===== config.mk =====
export PLATFORM = ihp-sg13g2
export DESIGN_NAME = l1pa_regfile_loader
export DESIGN_NICKNAME = d
export VERILOG_FILES = /design/src/rtl/l1pa_regfile_loader.sv
export SDC_FILE = /design/constraint.sdc
export NUM_CORES = 1
export LEC_CHECK = 0
export ABC_AREA = 1
export BUFFER_PORTS_ARGS = -buffer_cell sg13g2_buf_2
export CORE_MARGIN = 17
export CORE_UTILIZATION = 55
export DETAILED_ROUTE_END_ITERATION = 8
export PLACE_DENSITY = 0.95
export SLEW_MARGIN = 20
export SYNTH_ARGS = -nofsm -noshare
export SYNTH_HDL_FRONTEND = slang
export SYNTH_SLANG_ARGS = --single-unit

===== constraint.sdc =====
create_clock -name sys_clk -period 2.75 [get_ports sys_clk]
set_input_delay 0.4125 -clock sys_clk [delete_from_list [all_inputs] [get_ports sys_clk]]
set_output_delay 0.4125 -clock sys_clk [all_outputs]
set_load 0.03 [all_outputs]

===== src/rtl/l1pa_regfile_loader.sv =====
// l1pa_regfile_loader: loads a run of pages into a register file through a valid/ready handshake.
// Ports: sys_clk/rstn (clock, sync active-low reset), start_i/page_cnt_i (load request and page count),
// abort_i (cancel load), pg_data_i/pg_valid_i/pg_ready_o (page stream), regType0_* (register-file write port),
// busy_o (LOAD state), done_o (completion pulse), err_o (illegal start pulse).
module l1pa_regfile_loader #(
    parameter int L1PA_REGFILE_PAGE_NUM   = 8,
    parameter int L1PA_REGFILE_PAGE_WIDTH = 16,
    parameter int L1PA_REGFILE_ADDR_WIDTH = 3
) (
    input  logic                               sys_clk,
    input  logic                               rstn,
    input  logic                               start_i,
    input  logic [L1PA_REGFILE_ADDR_WIDTH:0]   page_cnt_i,
    input  logic                               abort_i,
    input  logic [L1PA_REGFILE_PAGE_WIDTH-1:0] pg_data_i,
    input  logic                               pg_valid_i,
    output logic                               pg_ready_o,
    output logic [L1PA_REGFILE_ADDR_WIDTH-1:0] regType0_waddr_o,
    output logic [L1PA_REGFILE_PAGE_WIDTH-1:0] regType0_wdata_o,
    output logic                               regType0_we_o,
    output logic                               busy_o,
    output logic                               done_o,
    output logic                               err_o
);
    localparam int AW = L1PA_REGFILE_ADDR_WIDTH;
    localparam int DW = L1PA_REGFILE_PAGE_WIDTH;
    localparam logic [AW:0] MAX_CNT = (AW+1)'(L1PA_REGFILE_PAGE_NUM);

    typedef enum logic [1:0] {S_IDLE, S_LOAD, S_DONE} state_t;

    state_t          r_state;
    logic [AW:0]     r_cnt;
    logic [AW:0]     r_lat;
    logic [AW-1:0]   r_waddr;
    logic [DW-1:0]   r_wdata;
    logic            r_we;
    logic            r_done;
    logic            r_err;
    logic            w_start_ok;
    logic            w_hs;
    logic            w_last;

    assign w_start_ok = (page_cnt_i != '0) && (page_cnt_i <= MAX_CNT);
    assign busy_o     = r_state == S_LOAD;
    // abort wins over the handshake so no page is taken in the abort cycle
    assign pg_ready_o = busy_o && !abort_i;
    assign w_hs       = pg_valid_i && pg_ready_o;
    assign w_last     = r_cnt == r_lat - 1'b1;

    assign regType0_waddr_o = r_waddr;
    assign regType0_wdata_o = r_wdata;
    assign regType0_we_o    = r_we;
    assign done_o           = r_done;
    assign err_o            = r_err;

    always_ff @(posedge sys_clk) begin
        if (!rstn) begin
            r_state <= S_IDLE;
            r_cnt   <= '0;
            r_lat   <= '0;
            r_waddr <= '0;
            r_wdata <= '0;
            r_we    <= 1'b0;
            r_done  <= 1'b0;
            r_err   <= 1'b0;
        end else begin
            r_we   <= 1'b0;
            r_done <= 1'b0;
            r_err  <= 1'b0;
            case (r_state)
                S_IDLE: begin
                    if (start_i && w_start_ok) begin
                        r_lat   <= page_cnt_i;
                        r_cnt   <= '0;
                        r_state <= S_LOAD;
                    end else if (start_i) begin
                        r_err <= 1'b1;
                    end
                end
                S_LOAD: begin
                    if (abort_i) begin
                        r_state <= S_IDLE;
                    end else if (w_hs) begin
                        r_we    <= 1'b1;
                        r_waddr <= r_cnt[AW-1:0];
                        r_wdata <= pg_data_i;
                        // final page: done_o rises together with its write strobe
                        if (w_last) begin
                            r_done  <= 1'b1;
                            r_state <= S_DONE;
                        end else begin
                            r_cnt <= r_cnt + 1'b1;
                        end
                    end
                end
                S_DONE:  r_state <= S_IDLE;
                default: r_state <= S_IDLE;
            endcase
        end
    end
endmodule


==> results of run 1 <==
## placed cells by master, fill, tap and decap left out
cell type / instances
nor4_1: 1
nor2_1: 11
buf_2: 48
xor2_1: 2
buf_1: 9
nand2b_1: 1
inv_1: 27
nor2b_2: 1
nand2_1: 12
buf_4: 9
o21ai_1: 26
nand3_1: 3
a21oi_1: 30
tiehi: 32
nor2b_1: 3
nand2_2: 3
xnor2_1: 4
nor2_2: 1
inv_2: 1
inv_8: 1
nor3_1: 2
dfrbpq_1: 32
## cell type report
type	count	area, um2	share of cell area (%)
flip-flops and latches	32	1570	44.6
multi-input cells	100	911	25.9
repair buffers	57	501	14.2
tie cells	32	232	6.61
inverters	29	172	4.90
clock buffers	9	131	3.72
## cell families (layout without fill, tap and decap cells)
group / after synthesis / after routing / synth area share [%]
AO/OA/AOI/OAI: 56 / 56 / 18.6
AND/OR/NAND/NOR: 38 / 38 / 11.6
buffers and inverters: 37 / 95 / 8.97
flip-flops: 32 / 32 / 57.4
XOR/XNOR: 6 / 6 / 3.19
other: 1 / 32 / 0.266
## worst max-delay path: cells and delay by family (launching register included)
| family | cells | cell delay [ns] |
|---|---|---|
| compound gates | 1 | 0.06 |
| flops | 1 | 0.20 |
| buf+inv | 4 | 0.46 |
| simple gates | 6 | 0.48 |
## metal layers
metal	vias to the layer above	GRT usage, %	share of wire [%]
Metal5	-	0	0
Metal4	0	0	1.0
Metal3	14	10.0	41
Metal2	555	18.7	58
Metal1	719	-	-
## through the flow
step	cells	utilization, %	hold slack (ns)
after floorplan	201	-	0.251
after global placement	250	71.0	0.274
after detailed placement	250	71.0	0.277
after CTS	259	73.7	0.289
after global routing	259	73.7	0.308
final	259	73.7	0.288
## worst paths after layout
| path | to | slack (ns) | cells after the start |
|---|---|---|---|
| worst max-delay path | r_cnt[1] | 1.42 | 11 |
| worst min-delay path | err_o | 0.29 | 1 |
| worst max register to register | r_cnt[1] | 1.42 | 11 |
| worst min register to register | err_o | 0.29 | 1 |
## flip-flops by register name, summed over array words and instances, names as in the netlist
signal	count
r_state	2
regType0_wdata_o	16
regType0_waddr_o	3
r_cnt	4
regType0_we_o	1
err_o	1
r_lat	4
done_o	1
## power groups by stage
stage	Clock, W	Combinational, W	Sequential [W]
after floorplan	0	0.0000381	0.000667
after global placement	0	0.0000707	0.000659
after detailed placement	0	0.0000727	0.000660
after CTS	0.000226	0.0000733	0.000653
after global routing	0.000248	0.0000827	0.000654
final	0.000220	0.0000739	0.000653
==> out/results.ini, run 1 <==
[status]
outcome=finished clean

[route]
num_vias=1288
drc=0
via_per_inst=4.97
wl_per_cell_um=19.6
firstDrtPassIters=4
wl_metal3_mm=2.10
final_antenna_net_count=0
wl_metal2_mm=2.93
wl_metal4_um=53
initialDrtViolationCount=79
totalWireLength_mm=5.08

[final_layout]
drive_gt1_share_pct=24.7
final.fill_count=227
antennaDiodeCount=0
area_growth_syn_to_layout_pct=28.7
nets=286
fin_area_mm2=0.00351

[synthesis]
synthDistinctLibCells=22
synth_area_mm2=0.00273
yosys.area.top_type=dfrbpq_1
ys.warnings.count=1
yosys-top-cells-count=dfrbpq_1, a21oi_1, inv_1
synth_top_area_share_pct=57.4
synthCells=170
synth_area_leaders=dfrbpq_1, a21oi_1, o21ai_1, inv_1, nand2_1
yosysMostFrequentCell=dfrbpq_1
ys_dominant_reg_cell=dfrbpq_1
syn_avg_cell_area_um2=16.1
synth_seq_cells=32
ys_seq_area_share_pct=57.4

[power_and_ir_drop]
power.density_mw_per_mm2=270
combinationalPowerShare_pct=7.8
ir_drop_uv=5930
leakage_nw=95.8
total_power_w=0.000947
p_int_w=0.000796
p_clk_share_pct=23.2
p_sw_w=0.000152
p_sw_share_pct=16.0
power_frac_seq_pct=69.0

[placed_design]
place_congestion=0.474
dp_hpwl_mm=4.14
placed_area_mm2=0.00338
dp_slack_ns=1.34
port_buffers=48

[setup_path]
slowest_stage=dfrbpq_1
worstPathArrival_ns=1.42
startpoint=r_state[0]
r2r-start=r_state[0]
cpPeakStageDelay_ns=0.20
worst-setup-path-type=reg -> reg
crit_chain=nor2b_2 > inv_2 > nor2_2 > nand2_2 > buf_1 > buf_1 > inv_8 > nand2_2 > nand2_2 > nand2_1 > a21oi_1
cp.required_ns=2.84
cp_max_fo=8
end_kind=register
crit_path_frequent_cell=nand2_2
start_kind=register

[clock_network]
cts.path.max_buffers=2
cts_sinks=32
cts_setup_buffers=0
path_clk_slew_ns=0.04
numCtsBuffers=9
clock_latency_ns=0.21
holdBufCountCts=0
cts_tree=built
htreeDepth=3
cts_root_buf=buf_4
ctsResizeCount=0

[sta]
setup_tns_ns=0
drv_fanout=0
relSlewSlack_pct=91.7
rsz0062_at_grt=false
fin_crit_sh_pct=48.3
fin_ws_ns=1.42
maxSlewViolCount=0
hold_viol=0
fmax_mhz=753
setup_viol=0
layout_min_cycle_time_ns=1.33
fin_skew_ns=0.00278
tightest_slew_ns=0.208

[grt]
grt_util_all_layers_pct=6.89
grt_first_pass_wirelength_mm=8.22
grt-ovfl-total=0
grt_start_max_net_pins=9
antenna_found_initial=0
grt_pass1_vias=1311

[hold_path]
min_from=r_state[0]
hold_path_class=reg -> reg

[floorplan]
start_util_pct=57.3
io_pins=49
core_mm2=0.00477
fp.dieArea_mm2=0.0109
die_y_um=104
die_w_um=104
n_tap_cell=0
rows=18

[flow_run]
cap_violations=0

(Power assumes the default switching activity.)
==> run 2: changes to the inputs <==
--- a/config.mk
+++ b/config.mk
@@ -5,12 +5,12 @@
 export SDC_FILE = /design/constraint.sdc
 export NUM_CORES = 1
 export LEC_CHECK = 0
-export ABC_AREA = 1
+export ABC_AREA = 0
 export BUFFER_PORTS_ARGS = -buffer_cell sg13g2_buf_2
 export CORE_MARGIN = 17
-export CORE_UTILIZATION = 55
+export CORE_UTILIZATION = 47
 export DETAILED_ROUTE_END_ITERATION = 8
-export PLACE_DENSITY = 0.95
+export PLACE_DENSITY = 0.88
 export SLEW_MARGIN = 20
 export SYNTH_ARGS = -nofsm -noshare
 export SYNTH_HDL_FRONTEND = slang
==> constraint.sdc (replaced) <==
create_clock -name sys_clk -period 1.1 [get_ports sys_clk]
set_input_delay 0.165 -clock sys_clk [delete_from_list [all_inputs] [get_ports sys_clk]]
set_output_delay 0.165 -clock sys_clk [all_outputs]
set_load 0.03 [all_outputs]
==> run 2 against run 1 <==
Synthesized cell count fell by 8.2%. Clock power rose to 2.5 times the previous value. Total power is 150% higher. Non-clock buffer count rose by 20. Largest power group unchanged. Highest routed layer unchanged. The flow now finishes with violations (setup timing). Via count is 5.1% higher. Combinational power increased to 2.5 times the previous value. Synthesized area grew 0.86%. Worst setup slack got worse by 1.5 ns. Die area increased by 12%. Register-to-register slack worse by 1.5 ns. Sequential power grew 150%. First-iteration DRC count rose by 7.6%. Critical endpoint unchanged.
==> out/results.ini, run 2 <==
[power_and_ir_drop]
power.density_mw_per_mm2=616  ; was 270 mW/mm2
p_int_w=0.00199  ; was 0.000796 W
power_frac_seq_pct=68.5  ; was 69.0%
leakage_nw=119  ; was 95.8 nW
ir_drop_uv=14600  ; was 5930 uV
p_sw_w=0.000367  ; was 0.000152 W
p_sw_share_pct=15.6  ; was 16.0%
p_clk_share_pct=23.6  ; was 23.2%
combinationalPowerShare_pct=7.9  ; was 7.8%

[placed_design]
port_buffers=48  ; unchanged
dp_slack_ns=-0.0686  ; was 1.34 ns
place_congestion=0.491  ; was 0.474
dp_hpwl_mm=4.25  ; was 4.14 mm

[synthesis]
synth_area_leaders=dfrbpq_1, nand2_1, a21oi_1, mux2_1, and2_1  ; was dfrbpq_1, a21oi_1, o21ai_1, inv_1, nand2_1
synthCells=156  ; was 170
synthDistinctLibCells=30  ; was 22
yosysMostFrequentCell=nand2_1  ; was dfrbpq_1
synth_area_mm2=0.00275  ; was 0.00273 mm2
ys.warnings.count=1  ; unchanged
syn_avg_cell_area_um2=17.7  ; was 16.1 um2
ys_seq_area_share_pct=56.9  ; was 57.4%
synth_seq_cells=32  ; unchanged
ys_dominant_reg_cell=dfrbpq_1  ; unchanged
yosys-top-cells-count=nand2_1, dfrbpq_1, a21oi_1  ; was dfrbpq_1, a21oi_1, inv_1
synth_top_area_share_pct=56.9  ; was 57.4%
yosys.area.top_type=dfrbpq_1  ; unchanged

[setup_path]
r2r_cells=7  ; was 11
cp_max_fo=4  ; was 8
worst-setup-path-type=reg -> reg  ; unchanged
worstPathArrival_ns=1.23  ; was 1.42 ns
crit_cells=7  ; was 11
slowest_stage=dfrbpq_2  ; was dfrbpq_1
end_kind=register  ; unchanged
worstPathBufferInverterCount=1  ; was 4
crit_path_frequent_cell=o21ai_1  ; was nand2_2
cp_top_family=compound AO/OA/AOI/OAI gates  ; was simple AND/OR/NAND/NOR gates
start_kind=register  ; unchanged
cp.required_ns=1.18  ; was 2.84 ns
crit_chain=xnor2_1 > buf_1 > nand4_1 > o21ai_1 > and2_2 > o21ai_1 > a221oi_1  ; was nor2b_2 > inv_2 > nor2_2 > nand2_2 > buf_1 > buf_1 > inv_8 > nand2_2 > nand2_2 > nand2_1 > a21oi_1
cpPeakStageDelay_ns=0.19  ; was 0.20 ns

[final_layout]
drive_gt1_share_pct=36.5  ; was 24.7%
largest_register_ff_count=16  ; unchanged
antennaDiodeCount=0  ; unchanged
area_growth_syn_to_layout_pct=38.7  ; was 28.7%
layout_common_cells=buf_2, tiehi, nand2_1, dfrbpq_1, buf_1  ; was buf_2, dfrbpq_1, tiehi, a21oi_1, inv_1
nets=293  ; was 286
layout_commonest_cell=buf_2  ; unchanged

[sta]
fmax_mhz=869  ; was 753 MHz
maxSlewViolCount=0  ; unchanged
drv_fanout=0  ; unchanged
relSlewSlack_pct=92.3  ; was 91.7%
hold_viol=0  ; unchanged
holdWs_ns=0.113  ; was 0.288 ns
rsz0062_at_grt=true  ; was false
layout_min_cycle_time_ns=1.15  ; was 1.33 ns
fin_ws_ns=-0.0504  ; was 1.42 ns
tightest_slew_ns=0.194  ; was 0.208 ns
fin_crit_sh_pct=105  ; was 48.3%
fin_skew_ns=0.00383  ; was 0.00278 ns
setup_viol=4  ; was 0

[floorplan]
start_util_pct=50.6  ; was 57.3%
fp.dieArea_mm2=0.0122  ; was 0.0109 mm2
core_mm2=0.00545  ; was 0.00477 mm2
n_tap_cell=0  ; unchanged
io_pins=49  ; unchanged
rows=19  ; was 18
die_y_um=111  ; was 104 um
die_w_um=111  ; was 104 um

[route]
num_vias=1354  ; was 1288
wl_metal2_mm=3.33  ; was 2.93 mm
top_layer=Metal4  ; unchanged
wl_metal4_um=126  ; was 53 um
final_antenna_net_count=0  ; unchanged
via_per_inst=5.09  ; was 4.97
wl_per_cell_um=20.5  ; was 19.6 um
wl_metal3_mm=2.00  ; was 2.10 mm
firstDrtPassIters=4  ; unchanged
totalWireLength_mm=5.45  ; was 5.08 mm
drc=0  ; unchanged
initialDrtViolationCount=85  ; was 79

[clock_network]
path_clk_slew_ns=0.04  ; about the same
htreeDepth=3  ; unchanged
numCtsBuffers=9  ; unchanged
holdBufCountCts=0  ; unchanged
cts_sinks=32  ; unchanged
cts_tree=built  ; unchanged
cts.path.max_buffers=2  ; unchanged
clock_latency_ns=0.22  ; was 0.21 ns
cts_root_buf=buf_4  ; unchanged

[grt]
antenna_found_initial=0  ; unchanged
grt_start_max_net_pins=9  ; unchanged
grt_first_pass_wirelength_mm=8.45  ; was 8.22 mm
grt_util_all_layers_pct=6.44  ; was 6.89%
grt-ovfl-total=0  ; unchanged
grt_pass1_vias=1369  ; was 1311

[status]
violations=setup timing
outcome=finished, violations left  ; was finished clean

[hold_path]
hold_path_class=in -> reg  ; was reg -> reg
holdPathStages=3  ; was 1

[flow_run]
cap_violations=0  ; unchanged

-- run 2: changes by cell type after synthesis, moves of 6 or more --
cell     delta
nand2_1    +33
o21ai_1    -22
inv_1      -23
a21oi_1     -9
mux2_1      +6
nor2_1     -10
and2_1      +6
-- run 2: timing repair --
item,in CTS,in global routing
setup endpoints to repair,3,25
pin swaps,7,11
setup buffers,3,6
gates resized for setup,3,11
cloned,0,0
-- run 2: final timing paths --
| path | slack [ns] | end | from |
|---|---|---|---|
| hold reg to reg | 0.30 | regType0_waddr_o[2] | regType0_waddr_o[2] |
| hold / removal | 0.11 | regType0_wdata_o[10] | pg_data_i[10] |
| setup reg to reg | -0.05 | r_cnt[1] | r_lat[3] |
| setup / recovery | -0.05 | r_cnt[1] | r_lat[3] |
-- run 2: cell type report --
type | count | area [um2]
Fill cell | 283 | 1630
Sequential cell | 32 | 1580
Multi-Input combinational cell | 112 | 1150
Timing Repair Buffer | 77 | 713
Tie cell | 32 | 232
Clock buffer | 9 | 131
Inverter | 4 | 21.8
-- run 2: metal layers --
layer | vias up | track usage, %
Metal2 | 600 | 19.0
Metal4 | 0 | 0
Metal3 | 20 | 8.16
Metal1 | 734 | -
Metal5 | - | 0
-- run 2: power by group through the flow --
stage                     Sequential (W)  Combinational [W]  Clock [W]
after detailed placement         0.00163           0.000174          0
after global routing             0.00161           0.000205   0.000632
final                            0.00161           0.000187   0.000555
after floorplan                  0.00164          0.0000933          0
after CTS                        0.00161           0.000178   0.000572
after global placement           0.00163           0.000171          0
-- run 2: tightest hold or removal path, delay by kind of cell --
kind | cells | cell delay, ns
buffers and inverters | 1 | 0.06
AO/OA/AOI/OAI | 1 | 0.04
AND/OR/NAND/NOR | 1 | 0.03
-- run 2: per-stage QoR --
step           cell area, um2  util [%]  setup TNS (ns)  std cells  total power (W)
6_report                 3820      70.2          -0.156        266          0.00236
3_5_place_dp             3580      65.7          -0.180        250          0.00180
4_1_cts                  3740      68.6         -0.0284        262          0.00236
3_3_place_gp             3580      65.7         -0.0306        250          0.00180
5_1_grt                  3820      70.2          -0.472        266          0.00245
2_1_floorplan            3070         -           -1.97        187          0.00173
-- run 2: cells by family after synthesis --
logic type	synth area share (%)
buffers and inverters	3.95
AO/OA/AOI/OAI	10.5
XOR/XNOR	1.58
multiplexers	3.95
other	0.264
AND/OR/NAND/NOR	22.8
flip-flops	56.9
==> run 3: changes to the inputs <==
--- a/config.mk
+++ b/config.mk
@@ -11,6 +11,7 @@
 export CORE_UTILIZATION = 47
 export DETAILED_ROUTE_END_ITERATION = 8
 export PLACE_DENSITY = 0.88
+export SKIP_CTS_REPAIR_TIMING = 1
 export SLEW_MARGIN = 20
 export SYNTH_ARGS = -nofsm -noshare
 export SYNTH_HDL_FRONTEND = slang
==> run 3 against run 2 <==
The flow still finishes with violations (setup timing). Final area decreased by 0.38%. Critical path depth stayed put. Clock skew barely moved. Die area unchanged. Critical path type unchanged. Largest power group unchanged.
==> out/results.ini, run 3 (same netlist as run 2, synthesis figures left out) <==
[placed_design]
placed_area_mm2=0.00358  ; unchanged
dp_hpwl_mm=4.25  ; unchanged
place_congestion=0.491  ; unchanged
port_buffers=48  ; unchanged

[power_and_ir_drop]
combinationalPowerShare_pct=7.9  ; about the same
leakage_nw=120  ; was 119 nW
ir_drop_uv=10200  ; was 14600 uV
p_clk_share_pct=23.8  ; was 23.6%
p_sw_w=0.000372  ; was 0.000367 W
p_sw_share_pct=15.8  ; was 15.6%
power.density_mw_per_mm2=620  ; was 616 mW/mm2
power_frac_seq_pct=68.3  ; was 68.5%
p_int_w=0.00199  ; about the same

[clock_network]
cts_sinks=32  ; unchanged
cts_root_buf=buf_4  ; unchanged
cts_tree=built  ; unchanged
htreeDepth=3  ; unchanged
clock_latency_ns=0.22  ; about the same
cts.path.max_buffers=2  ; unchanged
numCtsBuffers=9  ; unchanged
path_clk_slew_ns=0.04  ; about the same

[setup_path]
worstPathBufferInverterCount=1  ; unchanged
cp.required_ns=1.21  ; was 1.18 ns
worst-setup-path-type=reg -> reg  ; unchanged
start_kind=register  ; unchanged
cp_max_fo=4  ; unchanged
end_kind=register  ; unchanged
cp_top_family=simple AND/OR/NAND/NOR gates  ; was compound AO/OA/AOI/OAI gates
slowest_stage=dfrbpq_2  ; unchanged
ff2ff_setup_slack_ns=-0.07  ; was -0.05 ns
worstPathArrival_ns=1.28  ; was 1.23 ns
crit_chain=or3_1 > mux2_1 > o21ai_1 > and2_2 > buf_1 > nor4_1 > a21o_1  ; was xnor2_1 > buf_1 > nand4_1 > o21ai_1 > and2_2 > o21ai_1 > a221oi_1
cpPeakStageDelay_ns=0.20  ; was 0.19 ns

[floorplan]
io_pins=49  ; unchanged
fp.dieArea_mm2=0.0122  ; unchanged
start_util_pct=50.6  ; unchanged
die_y_um=111  ; unchanged
die_w_um=111  ; unchanged
rows=19  ; unchanged
n_tap_cell=0  ; unchanged
core_mm2=0.00545  ; unchanged

[grt]
antenna_found_initial=0  ; unchanged
grt_start_max_net_pins=9  ; unchanged
grt-ovfl-total=0  ; unchanged
grt_first_pass_wirelength_mm=8.35  ; was 8.45 mm
grt_pass1_vias=1369  ; unchanged
grt_util_all_layers_pct=6.37  ; was 6.44%

[status]
outcome=finished, violations left  ; unchanged
violations=setup timing  ; unchanged

[route]
final_antenna_net_count=0  ; unchanged
num_vias=1331  ; was 1354
totalWireLength_mm=5.46  ; was 5.45 mm
via_per_inst=5.00  ; was 5.09
firstDrtPassIters=4  ; unchanged
drc=0  ; unchanged
wl_per_cell_um=20.5  ; about the same
initialDrtViolationCount=73  ; was 85

[sta]
drv_fanout=0  ; unchanged
fmax_mhz=853  ; was 869 MHz
tightest_slew_ns=0.199  ; was 0.194 ns
fin_ws_ns=-0.0729  ; was -0.0504 ns
setup_viol=6  ; was 4
layout_min_cycle_time_ns=1.17  ; was 1.15 ns
setup_tns_ns=-0.258  ; was -0.156 ns
relSlewSlack_pct=92.1  ; was 92.3%
hold_viol=0  ; unchanged
fin_crit_sh_pct=107  ; was 105%
fin_skew_ns=0.00411  ; was 0.00383 ns
maxSlewViolCount=0  ; unchanged
rsz0062_at_grt=true  ; unchanged

[final_layout]
drive_gt1_share_pct=35.3  ; was 36.5%
antennaDiodeCount=0  ; unchanged
area_growth_syn_to_layout_pct=38.2  ; was 38.7%
final.fill_count=284  ; was 283
nets=293  ; unchanged
fin_area_mm2=0.00381  ; was 0.00382 mm2
largest_register_ff_count=16  ; unchanged
utilization_pct=69.9  ; was 70.2%
layout_common_cells=buf_2, tiehi, dfrbpq_1, nand2_1, buf_1  ; was buf_2, tiehi, nand2_1, dfrbpq_1, buf_1
layout_commonest_cell=buf_2  ; unchanged

[hold_path]
hold_path_class=in -> reg  ; unchanged

[flow_run]
cap_violations=0  ; unchanged

-- run 3: cell count changes in the layout (fill, tap and decap cells not counted) --
cell / previous run / this run
nor4_1: 0 / 1
buf_2: 50 / 49
dfrbpq_2: 5 / 4
nor4_2: 1 / 0
dfrbpq_1: 27 / 28
buf_1: 22 / 23
-- run 3: power by group through the flow --
stage                     Clock (W)  Combinational, W  Sequential (W)
after floorplan                   0         0.0000933         0.00164
after global placement            0          0.000171         0.00163
after detailed placement          0          0.000174         0.00163
after CTS                  0.000572          0.000175         0.00161
after global routing       0.000639          0.000204         0.00161
final                      0.000560          0.000186         0.00161
-- run 3: tightest hold or removal path, stage by stage --
cell	delay [ns]
buf_2	0.06
nand2_2	0.03
a21oi_1	0.04
-- run 3: final timing paths --
| path | start | endpoint | depth (start not counted) |
|---|---|---|---|
| hold / removal | pg_data_i[10] | regType0_wdata_o[10] | 3 |
| setup reg to reg | r_lat[1] | r_cnt[3] | 7 |
| hold reg to reg | regType0_waddr_o[2] | regType0_waddr_o[2] | 2 |
| setup / recovery | r_lat[1] | r_cnt[3] | 7 |
-- run 3: stage by stage --
| step | hold WS, ns | total power [W] | instances | setup slack [ns] |
|---|---|---|---|---|
| 3_5_place_dp | 0.290 | 0.00180 | 250 | -0.0686 |
| 6_report | 0.113 | 0.00236 | 266 | -0.0729 |
| 2_1_floorplan | 0.264 | 0.00173 | 187 | -0.163 |
| 3_3_place_gp | 0.284 | 0.00180 | 250 | -0.0306 |
| 4_1_cts | 0.105 | 0.00236 | 259 | -0.0528 |
| 5_1_grt | 0.0861 | 0.00246 | 266 | -0.155 |
-- run 3: final cells by class --
cell class	instances	area, um2	area share [%]
tie	32	232	6.10
sequential	32	1570	41.4
multi-input combinational	112	1140	29.8
clock buffer	9	131	3.43
timing repair buffer	77	711	18.7
inverter	4	21.8	0.572
-- run 3: metal layers --
layer | up-vias | wire (um) | GRT usage, %
Metal1 | 734 | - | -
Metal2 | 573 | 3340 | 18.6
Metal3 | 22 | 1980 | 8.19
Metal4 | 2 | 141 | 0
Metal5 | - | 3 | 0
